[src/rtl/chan_pkg.sv]
// Shared definitions for the interposer channel arbiter: request/control word layout,
// control encodings and FSM state encoding.
package chan_pkg;

    localparam int unsigned REQ_W         = 4;
    localparam int unsigned CTRL_W        = 3;
    localparam int unsigned REQ_VALID_BIT = 3;
    localparam int unsigned REQ_DST_MSB   = 2;
    localparam int unsigned IDX_W         = 3;
    localparam int unsigned CNT_W         = 4;

    localparam logic [CTRL_W-1:0] CTRL_SEND = 3'b100;
    localparam logic [CTRL_W-1:0] CTRL_RECV = 3'b010;
    localparam logic [CTRL_W-1:0] CTRL_BYP  = 3'b001;
    localparam logic [CTRL_W-1:0] CTRL_IDLE = 3'b000;

    typedef enum logic [1:0] {
        ST_IDLE = 2'd0,
        ST_XFER = 2'd1,
        ST_GAP  = 2'd2
    } state_t;

endpackage

[src/rtl/rr_picker.sv]
// Combinational round-robin picker: first set bit of eligible at or after rr_ptr,
// searching upward and wrapping from NUM_NODES-1 to 0.
module rr_picker
    import chan_pkg::*;
#(
    parameter int unsigned NUM_NODES = 8
) (
    input  logic [NUM_NODES-1:0] eligible,
    input  logic [IDX_W-1:0]     rr_ptr,
    output logic                 found,
    output logic [IDX_W-1:0]     winner
);

    // Scan farthest-first so the nearest eligible index overwrites the rest.
    always_comb begin
        int unsigned      idx;
        logic [IDX_W-1:0] idx_s;
        found  = 1'b0;
        winner = '0;
        idx    = 0;
        idx_s  = '0;
        for (int unsigned off = NUM_NODES; off > 0; off--) begin
            idx = 32'(rr_ptr) + off - 1;
            if (idx >= NUM_NODES) begin
                idx = idx - NUM_NODES;
            end
            idx_s = IDX_W'(idx);
            if (eligible[idx_s]) begin
                found  = 1'b1;
                winner = idx_s;
            end
        end
    end

endmodule

[src/rtl/channel_arbiter.sv]
// Central arbiter for one direction of the interposer channel: legality decode,
// round-robin grant, hold counter and per-node send/recv/bypass control words.
module channel_arbiter
    import chan_pkg::*;
#(
    parameter int unsigned NUM_NODES   = 8,
    parameter int unsigned DIR         = 0,
    parameter int unsigned XFER_CYCLES = 1
) (
    input  logic                          clk,
    input  logic                          reset,
    input  logic [REQ_W*NUM_NODES-1:0]    request_in,
    output logic [CTRL_W*NUM_NODES-1:0]   control_out,
    output logic                          busy,
    output logic                          err_pulse,
    output logic [IDX_W-1:0]              err_node
);

    localparam logic [IDX_W:0]   NODES_W  = (IDX_W+1)'(NUM_NODES);
    localparam logic [IDX_W-1:0] LAST_IDX = IDX_W'(NUM_NODES - 1);

    logic [NUM_NODES-1:0]        legal;
    logic [NUM_NODES-1:0]        illegal;
    logic [IDX_W-1:0]            dst_arr [NUM_NODES];
    logic                        found;
    logic                        any_illegal;
    logic [IDX_W-1:0]            err_idx;
    logic [IDX_W-1:0]            win_src;
    logic [IDX_W-1:0]            win_dst;
    logic [IDX_W-1:0]            span_lo;
    logic [IDX_W-1:0]            span_hi;
    logic [IDX_W-1:0]            next_ptr;
    logic [CTRL_W*NUM_NODES-1:0] ctrl_next;

    state_t                      state;
    logic [IDX_W-1:0]            rr_ptr;
    logic [CNT_W-1:0]            hold_cnt;

    assign win_dst  = dst_arr[win_src];
    assign span_lo  = (win_src < win_dst) ? win_src : win_dst;
    assign span_hi  = (win_src < win_dst) ? win_dst : win_src;
    assign next_ptr = (win_src == LAST_IDX) ? '0 : win_src + 1'b1;

    // Per-node legality and the control word this node would get if win_src were granted.
    for (genvar g = 0; g < NUM_NODES; g++) begin : g_node
        logic             vld;
        logic [IDX_W-1:0] dst;
        logic             dir_ok;

        assign vld        = request_in[REQ_W*g + REQ_VALID_BIT];
        assign dst        = request_in[REQ_W*g + REQ_DST_MSB -: IDX_W];
        assign dir_ok     = (DIR != 0) ? (dst < IDX_W'(g)) : (dst > IDX_W'(g));
        assign legal[g]   = vld && ({1'b0, dst} < NODES_W) && (dst != IDX_W'(g)) && dir_ok;
        assign illegal[g] = vld && !legal[g];
        assign dst_arr[g] = dst;

        assign ctrl_next[CTRL_W*g +: CTRL_W] =
            (IDX_W'(g) == win_src)                             ? CTRL_SEND :
            (IDX_W'(g) == win_dst)                             ? CTRL_RECV :
            ((IDX_W'(g) > span_lo) && (IDX_W'(g) < span_hi))   ? CTRL_BYP  :
                                                                 CTRL_IDLE;
    end

    rr_picker #(.NUM_NODES(NUM_NODES)) u_grant (
        .eligible (legal),
        .rr_ptr   (rr_ptr),
        .found    (found),
        .winner   (win_src)
    );

    // Lowest illegal requester: a round-robin search anchored at index 0.
    rr_picker #(.NUM_NODES(NUM_NODES)) u_err (
        .eligible (illegal),
        .rr_ptr   ('0),
        .found    (any_illegal),
        .winner   (err_idx)
    );

    always_ff @(posedge clk or negedge reset) begin
        if (!reset) begin
            state       <= ST_IDLE;
            control_out <= '0;
            busy        <= 1'b0;
            err_pulse   <= 1'b0;
            err_node    <= '0;
            rr_ptr      <= '0;
            hold_cnt    <= '0;
        end else begin
            err_pulse <= 1'b0;
            case (state)
                ST_IDLE: begin
                    err_pulse <= any_illegal;
                    if (any_illegal) begin
                        err_node <= err_idx;
                    end
                    if (found) begin
                        state       <= ST_XFER;
                        control_out <= ctrl_next;
                        busy        <= 1'b1;
                        hold_cnt    <= CNT_W'(XFER_CYCLES - 1);
                        rr_ptr      <= next_ptr;
                    end
                end
                ST_XFER: begin
                    if (hold_cnt == '0) begin
                        state       <= ST_GAP;
                        control_out <= '0;
                    end else begin
                        hold_cnt <= hold_cnt - 1'b1;
                    end
                end
                ST_GAP: begin
                    state <= ST_IDLE;
                    busy  <= 1'b0;
                end
                default: begin
                    state       <= ST_IDLE;
                    control_out <= '0;
                    busy        <= 1'b0;
                end
            endcase
        end
    end

endmodule

[config.mk]
export PLATFORM = asap7
export DESIGN_NAME = channel_arbiter
export DESIGN_NICKNAME = d
export VERILOG_FILES = /design/src/rtl/chan_pkg.sv /design/src/rtl/rr_picker.sv /design/src/rtl/channel_arbiter.sv
export SDC_FILE = /design/constraint.sdc
export NUM_CORES = 1
export LEC_CHECK = 0
export BUFFER_PORTS_ARGS = -buffer_cell BUFx2_ASAP7_75t_R
export CAP_MARGIN = 20
export CORE_MARGIN = 2
export CORE_UTILIZATION = 57
export CORNER = BC
export CTS_CLUSTER_SIZE = 40
export DETAILED_ROUTE_END_ITERATION = 12
export PLACE_DENSITY_LB_ADDON = 0.12
export SYNTH_ARGS = -nofsm -noshare
export SYNTH_HDL_FRONTEND = slang
export SYNTH_SLANG_ARGS = --single-unit
export TNS_END_PERCENT = 20
[constraint.sdc]
# times in ps, capacitances in fF
create_clock -name clk -period 440 [get_ports clk]
set_input_delay 44 -clock clk [delete_from_list [all_inputs] [get_ports clk]]
set_output_delay 44 -clock clk [all_outputs]
set_load 1 [all_outputs]
Word level (Yosys, flattened, before mapping). Cells that the tools add are included.

Flip-flop bits (word level): 38. Output and inout port bits: 29. Word-level logic and storage cells: 241.

Bitwise logic cells: 3. Order comparisons: 37. Reductions and logical operators: 46. Add/subtract/negate cells: 26. Muxes and demuxes: 96. Eq/ne operators: 26.

Operators with widths (number): $ge A32 B4 Y1 const B (8); $mux W3 (37); $pmux W24 S3 (1); $mux W24 (2); $sub A4 B1 Y5 const B (7); $lt A3 B4 Y1 const B (8); $mux W1 (32); $logic_and A1 B1 Y1 (27); $bmux W1 S3 (8); $eq A3 B3 Y1 const A (8); $sub A3 B1 Y3 const B (8); $mux W2 (10); $add A3 B3 Y4 const B (4); $eq A2 B3 Y1 const A (4); $bmux W3 S3 (1); $gt A3 B3 Y1 const A (3); $gt A3 B3 Y1 const B (3); $lt A3 B3 Y1 const A (3); $ne A3 B3 Y1 const B (3); $add A3 B2 Y4 const B (2); $mux W4 (2); $pmux W4 S2 (1); $reduce_and A2 Y1 (4); $logic_not A1 Y1 (7); other kinds (30) (41).

Longest topological paths before layout. Gate-level depths: netlist (run 1).

Depth after elaboration: 27. Mapped depth: 13. Gate-level depth less buffers: 11.

By module. Synthesis (run 1) repeated with hierarchy kept, for this count alone.

Cell total of the unflattened synthesis: 515. Area, all modules: 61.076 µm².

By module, submodules not included: channel_arbiter (area an instance 34.015 µm², instances 1, cells an instance 259, sequential area each 13.647 µm²); rr_picker (area an instance 13.530 µm², instances 2, cells an instance 128, sequential area each 0.000 µm²).

Worst setup path before layout (run 1). No wires, ideal clock.

Path kind: reg2reg. Start point: register rr_ptr[0]. End point: register control_out[18]. Data required time: 425.1 ps. Path slack: 100.1 ps. Cell stages (with the launch flop): 14. Buffers on the path: 2. Setup time: 14.9 ps. Data arrival time: 324.9 ps. Cell sequence: DFFASRHQNx1 > BUFx6f > NOR2x1 > XNOR2x2 > AOI221x1 > AOI221x1 > AO21x1 > AO211x2 > NAND2x1 > BUFx6f > AOI211x1 > OAI21x1 > AND3x2 > AO32x1.

Longest elaborated chain between the ends: 27. Elaborated cells between the ends (all ways): 91. Classes of those cells: add/sub (24); order compare (11); eq/ne (3); mux (50); bitwise (1); reduce/logical (2).

RTL lines: from (decl) (line channel_arbiter.sv:36) `logic [IDX_W-1:0] rr_ptr;`; from (signal assigned) (line channel_arbiter.sv:101) `rr_ptr <= next_ptr;`; $add A3 B4 Y5 (line rr_picker.sv:23) `idx = 32'(rr_ptr) + off - 1;`; $sub A5 B1 Y6 (line rr_picker.sv:23); $ge A32 B4 Y1 / $sub A3 B1 Y3 (equally long branches) (line rr_picker.sv:24, rr_picker.sv:25); $mux W3 (line rr_picker.sv:24) `if (idx >= NUM_NODES) begin`; $bmux W1 S3 (line rr_picker.sv:28) `if (eligible[idx_s]) begin`; $mux W1 (not written as such) (line rr_picker.sv:28); $mux W3 (8 in series) (line rr_picker.sv:28); $not A3 Y4 (not written as such) (line channel_arbiter.sv:39) `assign win_dst = dst_arr[win_src];`; [... 4 more ...]; $mux W3 (on tied branches) (line channel_arbiter.sv:40, channel_arbiter.sv:41); $gt A3 B3 Y1 / $lt A3 B3 Y1 (equally long branches) (line channel_arbiter.sv:60) `((IDX_W'(g) > span_lo) && (IDX_W'(g) < span_hi)) ? CTRL_BYP :`; $logic_and A1 B1 Y1 (line channel_arbiter.sv:60); $mux W1 (line channel_arbiter.sv:60); $mux W2 (line channel_arbiter.sv:59) `(IDX_W'(g) == win_dst) ? CTRL_RECV :`; $mux W3 (line channel_arbiter.sv:58) `(IDX_W'(g) == win_src) ? CTRL_SEND :`; $mux W24 (line channel_arbiter.sv:96) `if (found) begin`; $pmux W24 S3 (line channel_arbiter.sv:90) `case (state)`; to (signal assigned) (line channel_arbiter.sv:98) `control_out <= ctrl_next;`; to (decl) (line channel_arbiter.sv:13) `output logic [CTRL_W*NUM_NODES-1:0] control_out,`.

Parallel ways exist; a longest one is shown, timed or not. The select of a mux whose other input is x is not followed. A chain may end at the register's enable or synchronous reset.

Worst setup path after layout (run 1).
Start point: register rr_ptr[0]. End point: register control_out[22].

Longest elaborated chain between the ends: 23. Elaborated cells between the ends (all ways): 84. Classes of those cells: add/sub (24); order compare (8); eq/ne (3); mux (47); bitwise (1); reduce/logical (1).

RTL lines (line): $add A3 B4 Y5 (rr_picker.sv:23); $sub A5 B1 Y6 (rr_picker.sv:23); $ge A32 B4 Y1 / $sub A3 B1 Y3 (equally long branches) (rr_picker.sv:24, rr_picker.sv:25); $mux W3 (rr_picker.sv:24); $bmux W1 S3 (rr_picker.sv:28); $mux W1 (not written as such) (rr_picker.sv:28); $mux W3 (8 in series) (rr_picker.sv:28); $not A3 Y4 (not written as such) (channel_arbiter.sv:39); $bmux W3 S3 (channel_arbiter.sv:39); $mux W3 (not written as such) (2 in series) (channel_arbiter.sv:39); $eq A3 B3 Y1 (channel_arbiter.sv:59); $mux W2 (channel_arbiter.sv:59); $mux W3 (channel_arbiter.sv:58); $mux W24 (channel_arbiter.sv:96); $pmux W24 S3 (channel_arbiter.sv:90).

Parallel ways exist; a longest one is shown, timed or not. The select of a mux whose other input is x is not followed.

==> results of run 1 <==
## metrics by stage
stage,utilization (%),hold slack (ps),setup slack [ps],area (µm²)
3_5_place_dp,68.4,39.6,46.6,49.4
3_3_place_gp,68.4,39.2,49.1,49.4
2_1_floorplan,-,27.1,100,44.9
5_1_grt,69.6,18.6,19.3,50.3
4_1_cts,69.6,20.2,40.4,50.3
6_report,69.6,13.9,33.1,50.3
## cells by family after synthesis
logic type      share of synthesized area [%]
compound gates                           38.0
simple gates                             21.0
buf+inv                                  8.88
flops                                    29.7
xor+xnor                                 2.22
other cells                             0.202
## cell usage in the layout, fill, tap and decap left out, types with 3 or more instances in the layout
master,n
AND2x2,22
AND3x1,19
AND3x2,3
AND4x1,5
AO21x1,38
AO221x1,5
AO22x1,6
AO32x1,19
AOI211x1,7
AOI21x1,10
AOI221x1,4
AOI22x1,5
BUFx2,61
BUFx3,3
DFFASRHQNx1,34
INVx1,46
NAND2x1,13
NOR2x1,8
OA211x2,9
OA21x2,17
OAI21x1,6
OAI22x1,5
OR2x2,6
OR3x1,11
OR4x1,5
TIEHIx1,34
TIELOx1,4
XNOR2x2,4
## sequential cells by signal, summed over array words and instances (netlist names)
name and count:
control_out 20, hold_cnt 4, err_node 3, rr_ptr 3, state 2, busy 1
err_pulse 1
## routing by layer
| layer | vias up | track usage [%] |
|---|---|---|
| M5 | 0 | 2.16 |
| M3 | 289 | 14.7 |
| M1 | 1386 | - |
| M2 | 1902 | 16.2 |
| M4 | 36 | 2.69 |
| M6 | 0 | 0 |
| M7 | - | 0 |
## worst min-delay path by stage
stage,to,slack [ps],cells after the start
final,err_pulse$_DFF_PN0_,14,1
after global routing,err_pulse$_DFF_PN0_,19,1
after global placement,err_node[2]$_DFFE_PN0P_,39,1
after CTS,err_node[0]$_DFFE_PN0P_,20,1
after floorplan,busy$_DFFE_PN0P_,27,0
after detailed placement,err_node[2]$_DFFE_PN0P_,40,1
## layout make-up
class / instances / area, µm²
clock inverter: 1 / 0.0875
tap: 62 / 1.81
timing repair buffer: 60 / 4.49
fill: 429 / 22.0
sequential: 34 / 12.9
inverter: 47 / 2.07
clock buffer: 7 / 0.773
tie: 38 / 1.66
multi-input combinational: 242 / 26.5
==> run_results.csv, run 1 <==
group,metric,value,unit
timing,timing.final.max_slew_violations,0,
outcome,run_status,"finished, final reports clean",
synthesis,synth.top_cells.by_count,"INVx1, AO21x1, DFFASRHQNx1, AND2x2",
timing,tightest_slew,116,ps
synthesis,yosysTopAreaCellShare,29.7,%
clock_tree,clock_path_buffers,2,
worst_setup_path,cp_slowest_stage_delay,65,ps
worst_setup_path,arrival,432,ps
synthesis,yosysWarnings,1,
synthesis,netlist_instances,345,
die,start_util,59.9,%
cells_and_area,areaGrowthSynthToFinish,16.0,%
worst_setup_path,worst_setup_path_start_kind,"flop",
placement,hpwlAfterDp,795,µm
cells_and_area,final_cells,491,
global_route,grt_max_degree,35,
clock_tree,insertion_delay,39,ps
synthesis,yosysUniqueCellTypes,40,
routing,wl_m4,130,µm
worst_setup_path,crit_slowest_cell,"DFFASRHQNx1",
worst_setup_path,rr_startpoint,"rr_ptr[0]$_DFFE_PN0P_",
worst_setup_path,crit_end,"control_out[22]$_DFFE_PN0P_",
worst_setup_path,critPathRequiredTime,466,ps
routing,wl_m3,471,µm
placement,dp.cells,483,
routing,wl_per_cell,2.01,µm
routing,dr.pass1.iters,4,
worst_setup_path,path_buf_inv,1,
timing,slew_headroom,63.8,%
synthesis,synthFlopType,"DFFASRHQNx1",
synthesis,synth_seq_cells,34,
global_route,grt-ovfl-total,0,
timing,setup_viol,0,
routing,drt-m2-wl,347,µm
die,num_rows,31,
worst_setup_path,timing.rr.end,"control_out[22]$_DFFE_PN0P_",
timing,period_needed,407,ps
clock_tree,cts_sinks,34,
synthesis,ys_async_sr_fraction,100,%
worst_setup_path,reg2reg_slack,33,ps
clock_tree,hold_buffers,0,
die,die_x,12.7,µm
routing,antenna_left,0,
clock_tree,post-cts-setup-buffers,0,
cells_and_area,layout-drive-gt1-share,32.6,%
clock_tree,cts_resized,0,
worst_setup_path,path_delay_family,"compound AO/OA/AOI/OAI gates",
synthesis,synth.most_common_cell,"INVx1",
die,dieHeight,12.7,µm
hold_path,hp-class,"in -> async",
run,maxCapViolations,0,
worst_setup_path,startpoint,"rr_ptr[0]$_DFFE_PN0P_",
worst_setup_path,worstSetupPathType,"reg -> reg",
clock_tree,cts_tree,"built",
timing,clock.fmax,2460,MHz
die,ios,63,
routing,drc_errors,0,
synthesis,avgSynthCellArea,0.126,µm²
clock_tree,cts_buffers,5,
timing,hold_viol,0,
worst_setup_path,cp_num_cells,11,
placement,place_congestion,0.566,
worst_setup_path,crit_chain,"INVx2 -> AO221x1 -> AND3x1 -> OR2x2 -> OA211x2 -> OAI22x1 -> NAND2x1 -> AOI211x1 -> OAI21x1 -> AND3x2 -> AO32x1",
routing,vias_per_cell,7.36,
timing,rsz0062_at_grt,"no",
routing,drt-initial-drc-count,116,
clock_tree,htree_num_levels,2,
die,dieArea,162,µm²
cells_and_area,diodes,0,
die,fp.coreArea,72.3,µm²
routing,drt-total-wl,986,µm
routing,vias,3613,
worst_setup_path,endpoint_kind,"flop",
worst_setup_path,crit_path_max_fanout,18,
global_route,grt_use_total,7.35,%
placement,numPortBuffers,56,
synthesis,ys_seq_area_share,29.7,%
global_route,grt_pass1_vias,3295,
synthesis,synth_top_cell_by_area,"DFFASRHQNx1",
routing,highest_layer,"M5",
timing,period_share,92.5,%
timing,fin_setup_tns,0,ps
synthesis,synthTopCellsByArea,"DFFASRHQNx1, AO21x1, AO32x1",
clock_tree,clkSlewWorstSetupHoldPaths,27,ps
synthesis,syn_area,43.3,µm²
timing,skew,3.23,ps
clock_tree,cts_root_buf,"BUFx2",
global_route,grt_pass1_wl,1600,µm
cells_and_area,nNetsFinal,462,
worst_setup_path,reg2reg_depth,11,
Power of run 1 is not shown: default switching activity piles up to over one toggle a cycle in this logic, so the estimate is an artifact.
==> run 2, diff against run 1 <==
--- a/config.mk
+++ b/config.mk
@@ -6,9 +6,9 @@
 export NUM_CORES = 1
 export LEC_CHECK = 0
 export BUFFER_PORTS_ARGS = -buffer_cell BUFx2_ASAP7_75t_R
-export CAP_MARGIN = 20
+export CAP_MARGIN = 10
 export CORE_MARGIN = 2
-export CORE_UTILIZATION = 57
+export CORE_UTILIZATION = 40
 export CORNER = BC
 export CTS_CLUSTER_SIZE = 40
 export DETAILED_ROUTE_END_ITERATION = 12
==> run_results.csv, run 2 (same netlist as run 1, synthesis figures left out) <==
group,metric,value,unit
outcome,run_status,"finished, final reports clean",
die,start_util,42.1,%
worst_setup_path,crit_slowest_cell,"DFFASRHQNx1",
timing,period_share,94.6,%
routing,drc_errors,0,
clock_tree,cts_buffers,5,
clock_tree,htree_num_levels,2,
die,ios,63,
timing,setup_viol,0,
run,maxCapViolations,0,
worst_setup_path,crit_top_cell,"AOI221x1",
clock_tree,cts_root_buf,"BUFx2",
cells_and_area,fin_area,50.7,µm²
cells_and_area,areaGrowthSynthToFinish,16.9,%
timing,timing.final.max_slew_violations,0,
clock_tree,cts_tree,"built",
clock_tree,clock_path_buffers,2,
cells_and_area,largest_reg_flops,20,
timing,rsz0062_at_grt,"no",
worst_setup_path,crit_path_max_fanout,18,
worst_setup_path,arrival,443,ps
worst_setup_path,timing.rr.end,"control_out[18]$_DFFE_PN0P_",
die,fp.coreArea,103,µm²
cells_and_area,layout-drive-gt1-share,32.8,%
placement,hpwlAfterDp,870,µm
routing,dr.pass1.iters,4,
global_route,grt_pass1_wl,1680,µm
timing,fin_setup_tns,0,ps
clock_tree,insertion_delay,38,ps
cells_and_area,regMostFlops,"control_out",
routing,drt-total-wl,1090,µm
placement,dp_slack,30.8,ps
routing,wl_per_cell,2.16,µm
die,die_x,14.4,µm
global_route,grt_max_degree,35,
timing,hold_viol,0,
placement,numPortBuffers,56,
timing,layout_setup_ws,23.6,ps
routing,antenna_left,0,
hold_path,hp-class,"in -> async",
worst_setup_path,critPathRequiredTime,466,ps
global_route,grt_pass1_vias,3164,
die,dieArea,208,µm²
cells_and_area,n_fill_cell,601,
placement,place_congestion,0.561,
global_route,grt_use_total,6.12,%
worst_setup_path,endpoint_kind,"flop",
global_route,grt-ovfl-total,0,
clock_tree,post-cts-setup-buffers,0,
routing,vias_per_cell,7.23,
routing,vias,3642,
worst_setup_path,cp_slowest_stage_delay,70,ps
clock_tree,cts_sinks,34,
die,num_rows,37,
worst_setup_path,worstSetupPathType,"reg -> reg",
clock_tree,hold_buffers,0,
worst_setup_path,worst_setup_path_start_kind,"flop",
die,dieHeight,14.4,µm
worst_setup_path,reg2reg_slack,24,ps
cells_and_area,final_common_cell,"BUFx2",
cells_and_area,final_cell_mix,"BUFx2, INVx1, AO21x1",
cells_and_area,largestRegisters,"control_out: 20 flops, hold_cnt: 4 flops",
placement,placed_area,49.8,µm²
routing,drt-initial-drc-count,99,
timing,tightest_slew,118,ps
cells_and_area,diodes,0,
cells_and_area,nNetsFinal,463,
worst_setup_path,crit_chain,"INVx2 -> NAND3x1 -> AOI221x1 -> AOI221x1 -> AOI221x1 -> AO211x2 -> NAND2x1 -> AOI211x1 -> OAI21x1 -> AND3x2 -> AO32x1",
timing,slew_headroom,63.2,%
timing,clock.fmax,2400,MHz
worst_setup_path,reg2reg_depth,11,
clock_tree,clkSlewWorstSetupHoldPaths,26,ps
timing,period_needed,416,ps
timing,skew,3.71,ps
worst_setup_path,rr_startpoint,"rr_ptr[0]$_DFFE_PN0P_",
clock_tree,cts_resized,0,
## run 2: how the worst max path moves through the flow
| stage | start | to | slack [ps] | depth (start not counted) |
|---|---|---|---|---|
| detailed placement | rr_ptr[0]$_DFFE_PN0P_ | control_out[18]$_DFFE_PN0P_ | 31 | 11 |
| finish | rr_ptr[0]$_DFFE_PN0P_ | control_out[18]$_DFFE_PN0P_ | 24 | 11 |
| global route | rr_ptr[0]$_DFFE_PN0P_ | control_out[18]$_DFFE_PN0P_ | 5 | 11 |
| global placement | rr_ptr[0]$_DFFE_PN0P_ | control_out[18]$_DFFE_PN0P_ | 33 | 11 |
| floorplan | rr_ptr[0]$_DFFE_PN0P_ | control_out[18]$_DFFE_PN0P_ | 100 | 13 |
| CTS | rr_ptr[0]$_DFFE_PN0P_ | control_out[18]$_DFFE_PN0P_ | 26 | 11 |
## run 2: critical path, delay by kind of cell (launching register included)
family	cells	cell delay, ps
flops	1	70
buf+inv	1	39
simple gates	3	102
compound gates	7	186
## run 2: routing by layer
layer,share of wire [%],wire length (µm),GRT usage (%)
M2,43,465,15.4
M4,11,115,2.42
M5,1.1,12,0.729
M7,0,0,0
M3,46,497,11.3
M6,0,0,0
## run 2: layout make-up
class | instances | area (µm²) | share of cell area [%]
tap | 74 | 2.16 | 4.26
multi-input combinational | 242 | 26.5 | 52.3
sequential | 34 | 12.9 | 25.4
inverter | 47 | 2.07 | 4.09
timing repair buffer | 61 | 4.52 | 8.92
tie | 38 | 1.66 | 3.28
clock inverter | 1 | 0.0875 | 0.173
clock buffer | 7 | 0.773 | 1.52
## run 2: per-stage QoR
step / std cells / hold slack [ps] / util [%]
after floorplan: 381 / 27.1 / -
after global placement: 496 / 40.1 / 48.4
after detailed placement: 496 / 39.7 / 48.4
after CTS: 504 / 21.9 / 49.2
after global routing: 504 / 20.5 / 49.2
final: 504 / 19.2 / 49.2
Power of run 2 is left out for the same reason.
==> run 3, diff against run 2 <==
--- a/config.mk
+++ b/config.mk
@@ -8,7 +8,7 @@
 export BUFFER_PORTS_ARGS = -buffer_cell BUFx2_ASAP7_75t_R
 export CAP_MARGIN = 10
 export CORE_MARGIN = 2
-export CORE_UTILIZATION = 40
+export CORE_UTILIZATION = 48
 export CORNER = BC
 export CTS_CLUSTER_SIZE = 40
 export DETAILED_ROUTE_END_ITERATION = 12
==> run_results.csv, run 3 (same netlist as run 1, synthesis figures left out) <==
group,metric,value,unit
cells_and_area,diodes,0,
timing,period_share,92.2,%
worst_setup_path,crit_path_max_fanout,18,
clock_tree,htree_num_levels,2,
global_route,grt_pass1_wl,1630,µm
clock_tree,cts_tree,"built",
clock_tree,cts_root_buf,"BUFx2",
timing,slew_headroom,66.1,%
routing,drt-total-wl,1040,µm
worst_setup_path,cp_slowest_stage_delay,68,ps
timing,clock.fmax,2460,MHz
worst_setup_path,crit_slowest_cell,"DFFASRHQNx1",
worst_setup_path,endpoint_kind,"flop",
clock_tree,insertion_delay,38,ps
routing,wl_m4,139,µm
clock_tree,clock_path_buffers,2,
cells_and_area,ff_latch_area,12.9,µm²
routing,drc_errors,0,
cells_and_area,areaGrowthSynthToFinish,16.1,%
routing,antenna_left,0,
routing,dr.pass1.iters,3,
die,ios,63,
worst_setup_path,worst_setup_path_start_kind,"flop",
worst_setup_path,crit_chain,"INVx2 -> AO221x1 -> AND3x1 -> OR2x2 -> OA211x2 -> OAI22x1 -> NAND2x1 -> AOI211x1 -> OAI21x1 -> AND3x2 -> AO32x1",
worst_setup_path,critPathRequiredTime,466,ps
die,dieHeight,13.5,µm
routing,wl_per_cell,2.09,µm
global_route,grt_pass1_vias,3201,
worst_setup_path,cp_num_cells,11,
timing,skew,3.74,ps
die,die_x,13.5,µm
placement,numPortBuffers,56,
timing,setup_viol,0,
cells_and_area,final_common_cell,"BUFx2",
cells_and_area,final_cell_mix,"BUFx2, INVx1, AO21x1",
clock_tree,cts_resized,0,
clock_tree,cts_buffers,5,
routing,wl_m3,479,µm
worst_setup_path,worstSetupPathType,"reg -> reg",
routing,vias,3608,
global_route,grt_use_total,6.79,%
worst_setup_path,path_buf_inv,1,
worst_setup_path,path_delay_family,"compound AO/OA/AOI/OAI gates",
routing,drt-m2-wl,399,µm
run,maxCapViolations,0,
timing,tightest_slew,109,ps
timing,hold_viol,0,
worst_setup_path,arrival,432,ps
clock_tree,post-cts-setup-buffers,0,
clock_tree,clkSlewWorstSetupHoldPaths,25,ps
clock_tree,cts_sinks,34,
die,num_rows,34,
cells_and_area,nNetsFinal,464,
clock_tree,hold_buffers,0,
routing,drt-initial-drc-count,117,
cells_and_area,layout-drive-gt1-share,32.8,%
timing,period_needed,406,ps
placement,dp_slack,41.5,ps
global_route,grt-ovfl-total,0,
hold_path,hp-class,"in -> async",
die,fp.coreArea,86.8,µm²
cells_and_area,multi_input_area,26.5,µm²
die,dieArea,182,µm²
routing,vias_per_cell,7.24,
timing,timing.final.max_slew_violations,0,
placement,place_congestion,0.562,
timing,fin_setup_tns,0,ps
cells_and_area,largestRegisters,"control_out: 20 flops, hold_cnt: 4 flops",
placement,hpwlAfterDp,836,µm
timing,layout_setup_ws,34.2,ps
cells_and_area,largest_reg_flops,20,
worst_setup_path,reg2reg_depth,11,
timing,rsz0062_at_grt,"no",
outcome,run_status,"finished, final reports clean",
cells_and_area,n_fill_cell,550,
die,start_util,50.0,%
global_route,grt_max_degree,35,
cells_and_area,regMostFlops,"control_out",
## run 3: per-layer routing
layer  vias up  part of all wire [%]  GRT usage, %
M7           -                     0             0
M3         239                    46          13.1
M6           0                     0             0
M5           0                   2.0          1.16
M1        1389                     -             -
M4          24                    13          2.69
M2        1956                    38          16.1
## run 3: worst paths after layout
check / start / endpoint / slack, ps
worst max-delay path: rr_ptr[0]$_DFFE_PN0P_ / control_out[22]$_DFFE_PN0P_ / 34
worst min-delay path: reset / control_out[3]$_DFFE_PN0P_ / 20
worst max register to register: rr_ptr[0]$_DFFE_PN0P_ / control_out[22]$_DFFE_PN0P_ / 34
worst min register to register: hold_cnt[3]$_DFFE_PN0P_ / state[1]$_DFFE_PN0P_ / 40
max in group asynchronous: reset / err_node[0]$_DFFE_PN0P_ / 395
min in group clk: request_in[7] / err_node[0]$_DFFE_PN0P_ / 33
## run 3: stage by stage
stage / utilization, % / area, µm² / instances / hold slack (ps)
floorplan: - / 44.9 / 381 / 27.1
global placement: 57.3 / 49.7 / 491 / 39.7
detailed placement: 57.3 / 49.7 / 491 / 39.8
CTS: 58.0 / 50.3 / 498 / 22.3
global route: 58.0 / 50.3 / 498 / 22.4
finish: 58.0 / 50.3 / 498 / 20.5
## run 3: final cells by class
type                            count  share of cell area, %
Clock buffer                        6                   1.07
Clock inverter                      1                  0.145
Inverter                           47                   4.11
Multi-Input combinational cell    242                   52.7
Sequential cell                    34                   25.6
Tap cell                           68                   3.94
Tie cell                           38                   3.30
Timing Repair Buffer               62                   9.15
Power of run 3 is left out for the same reason.
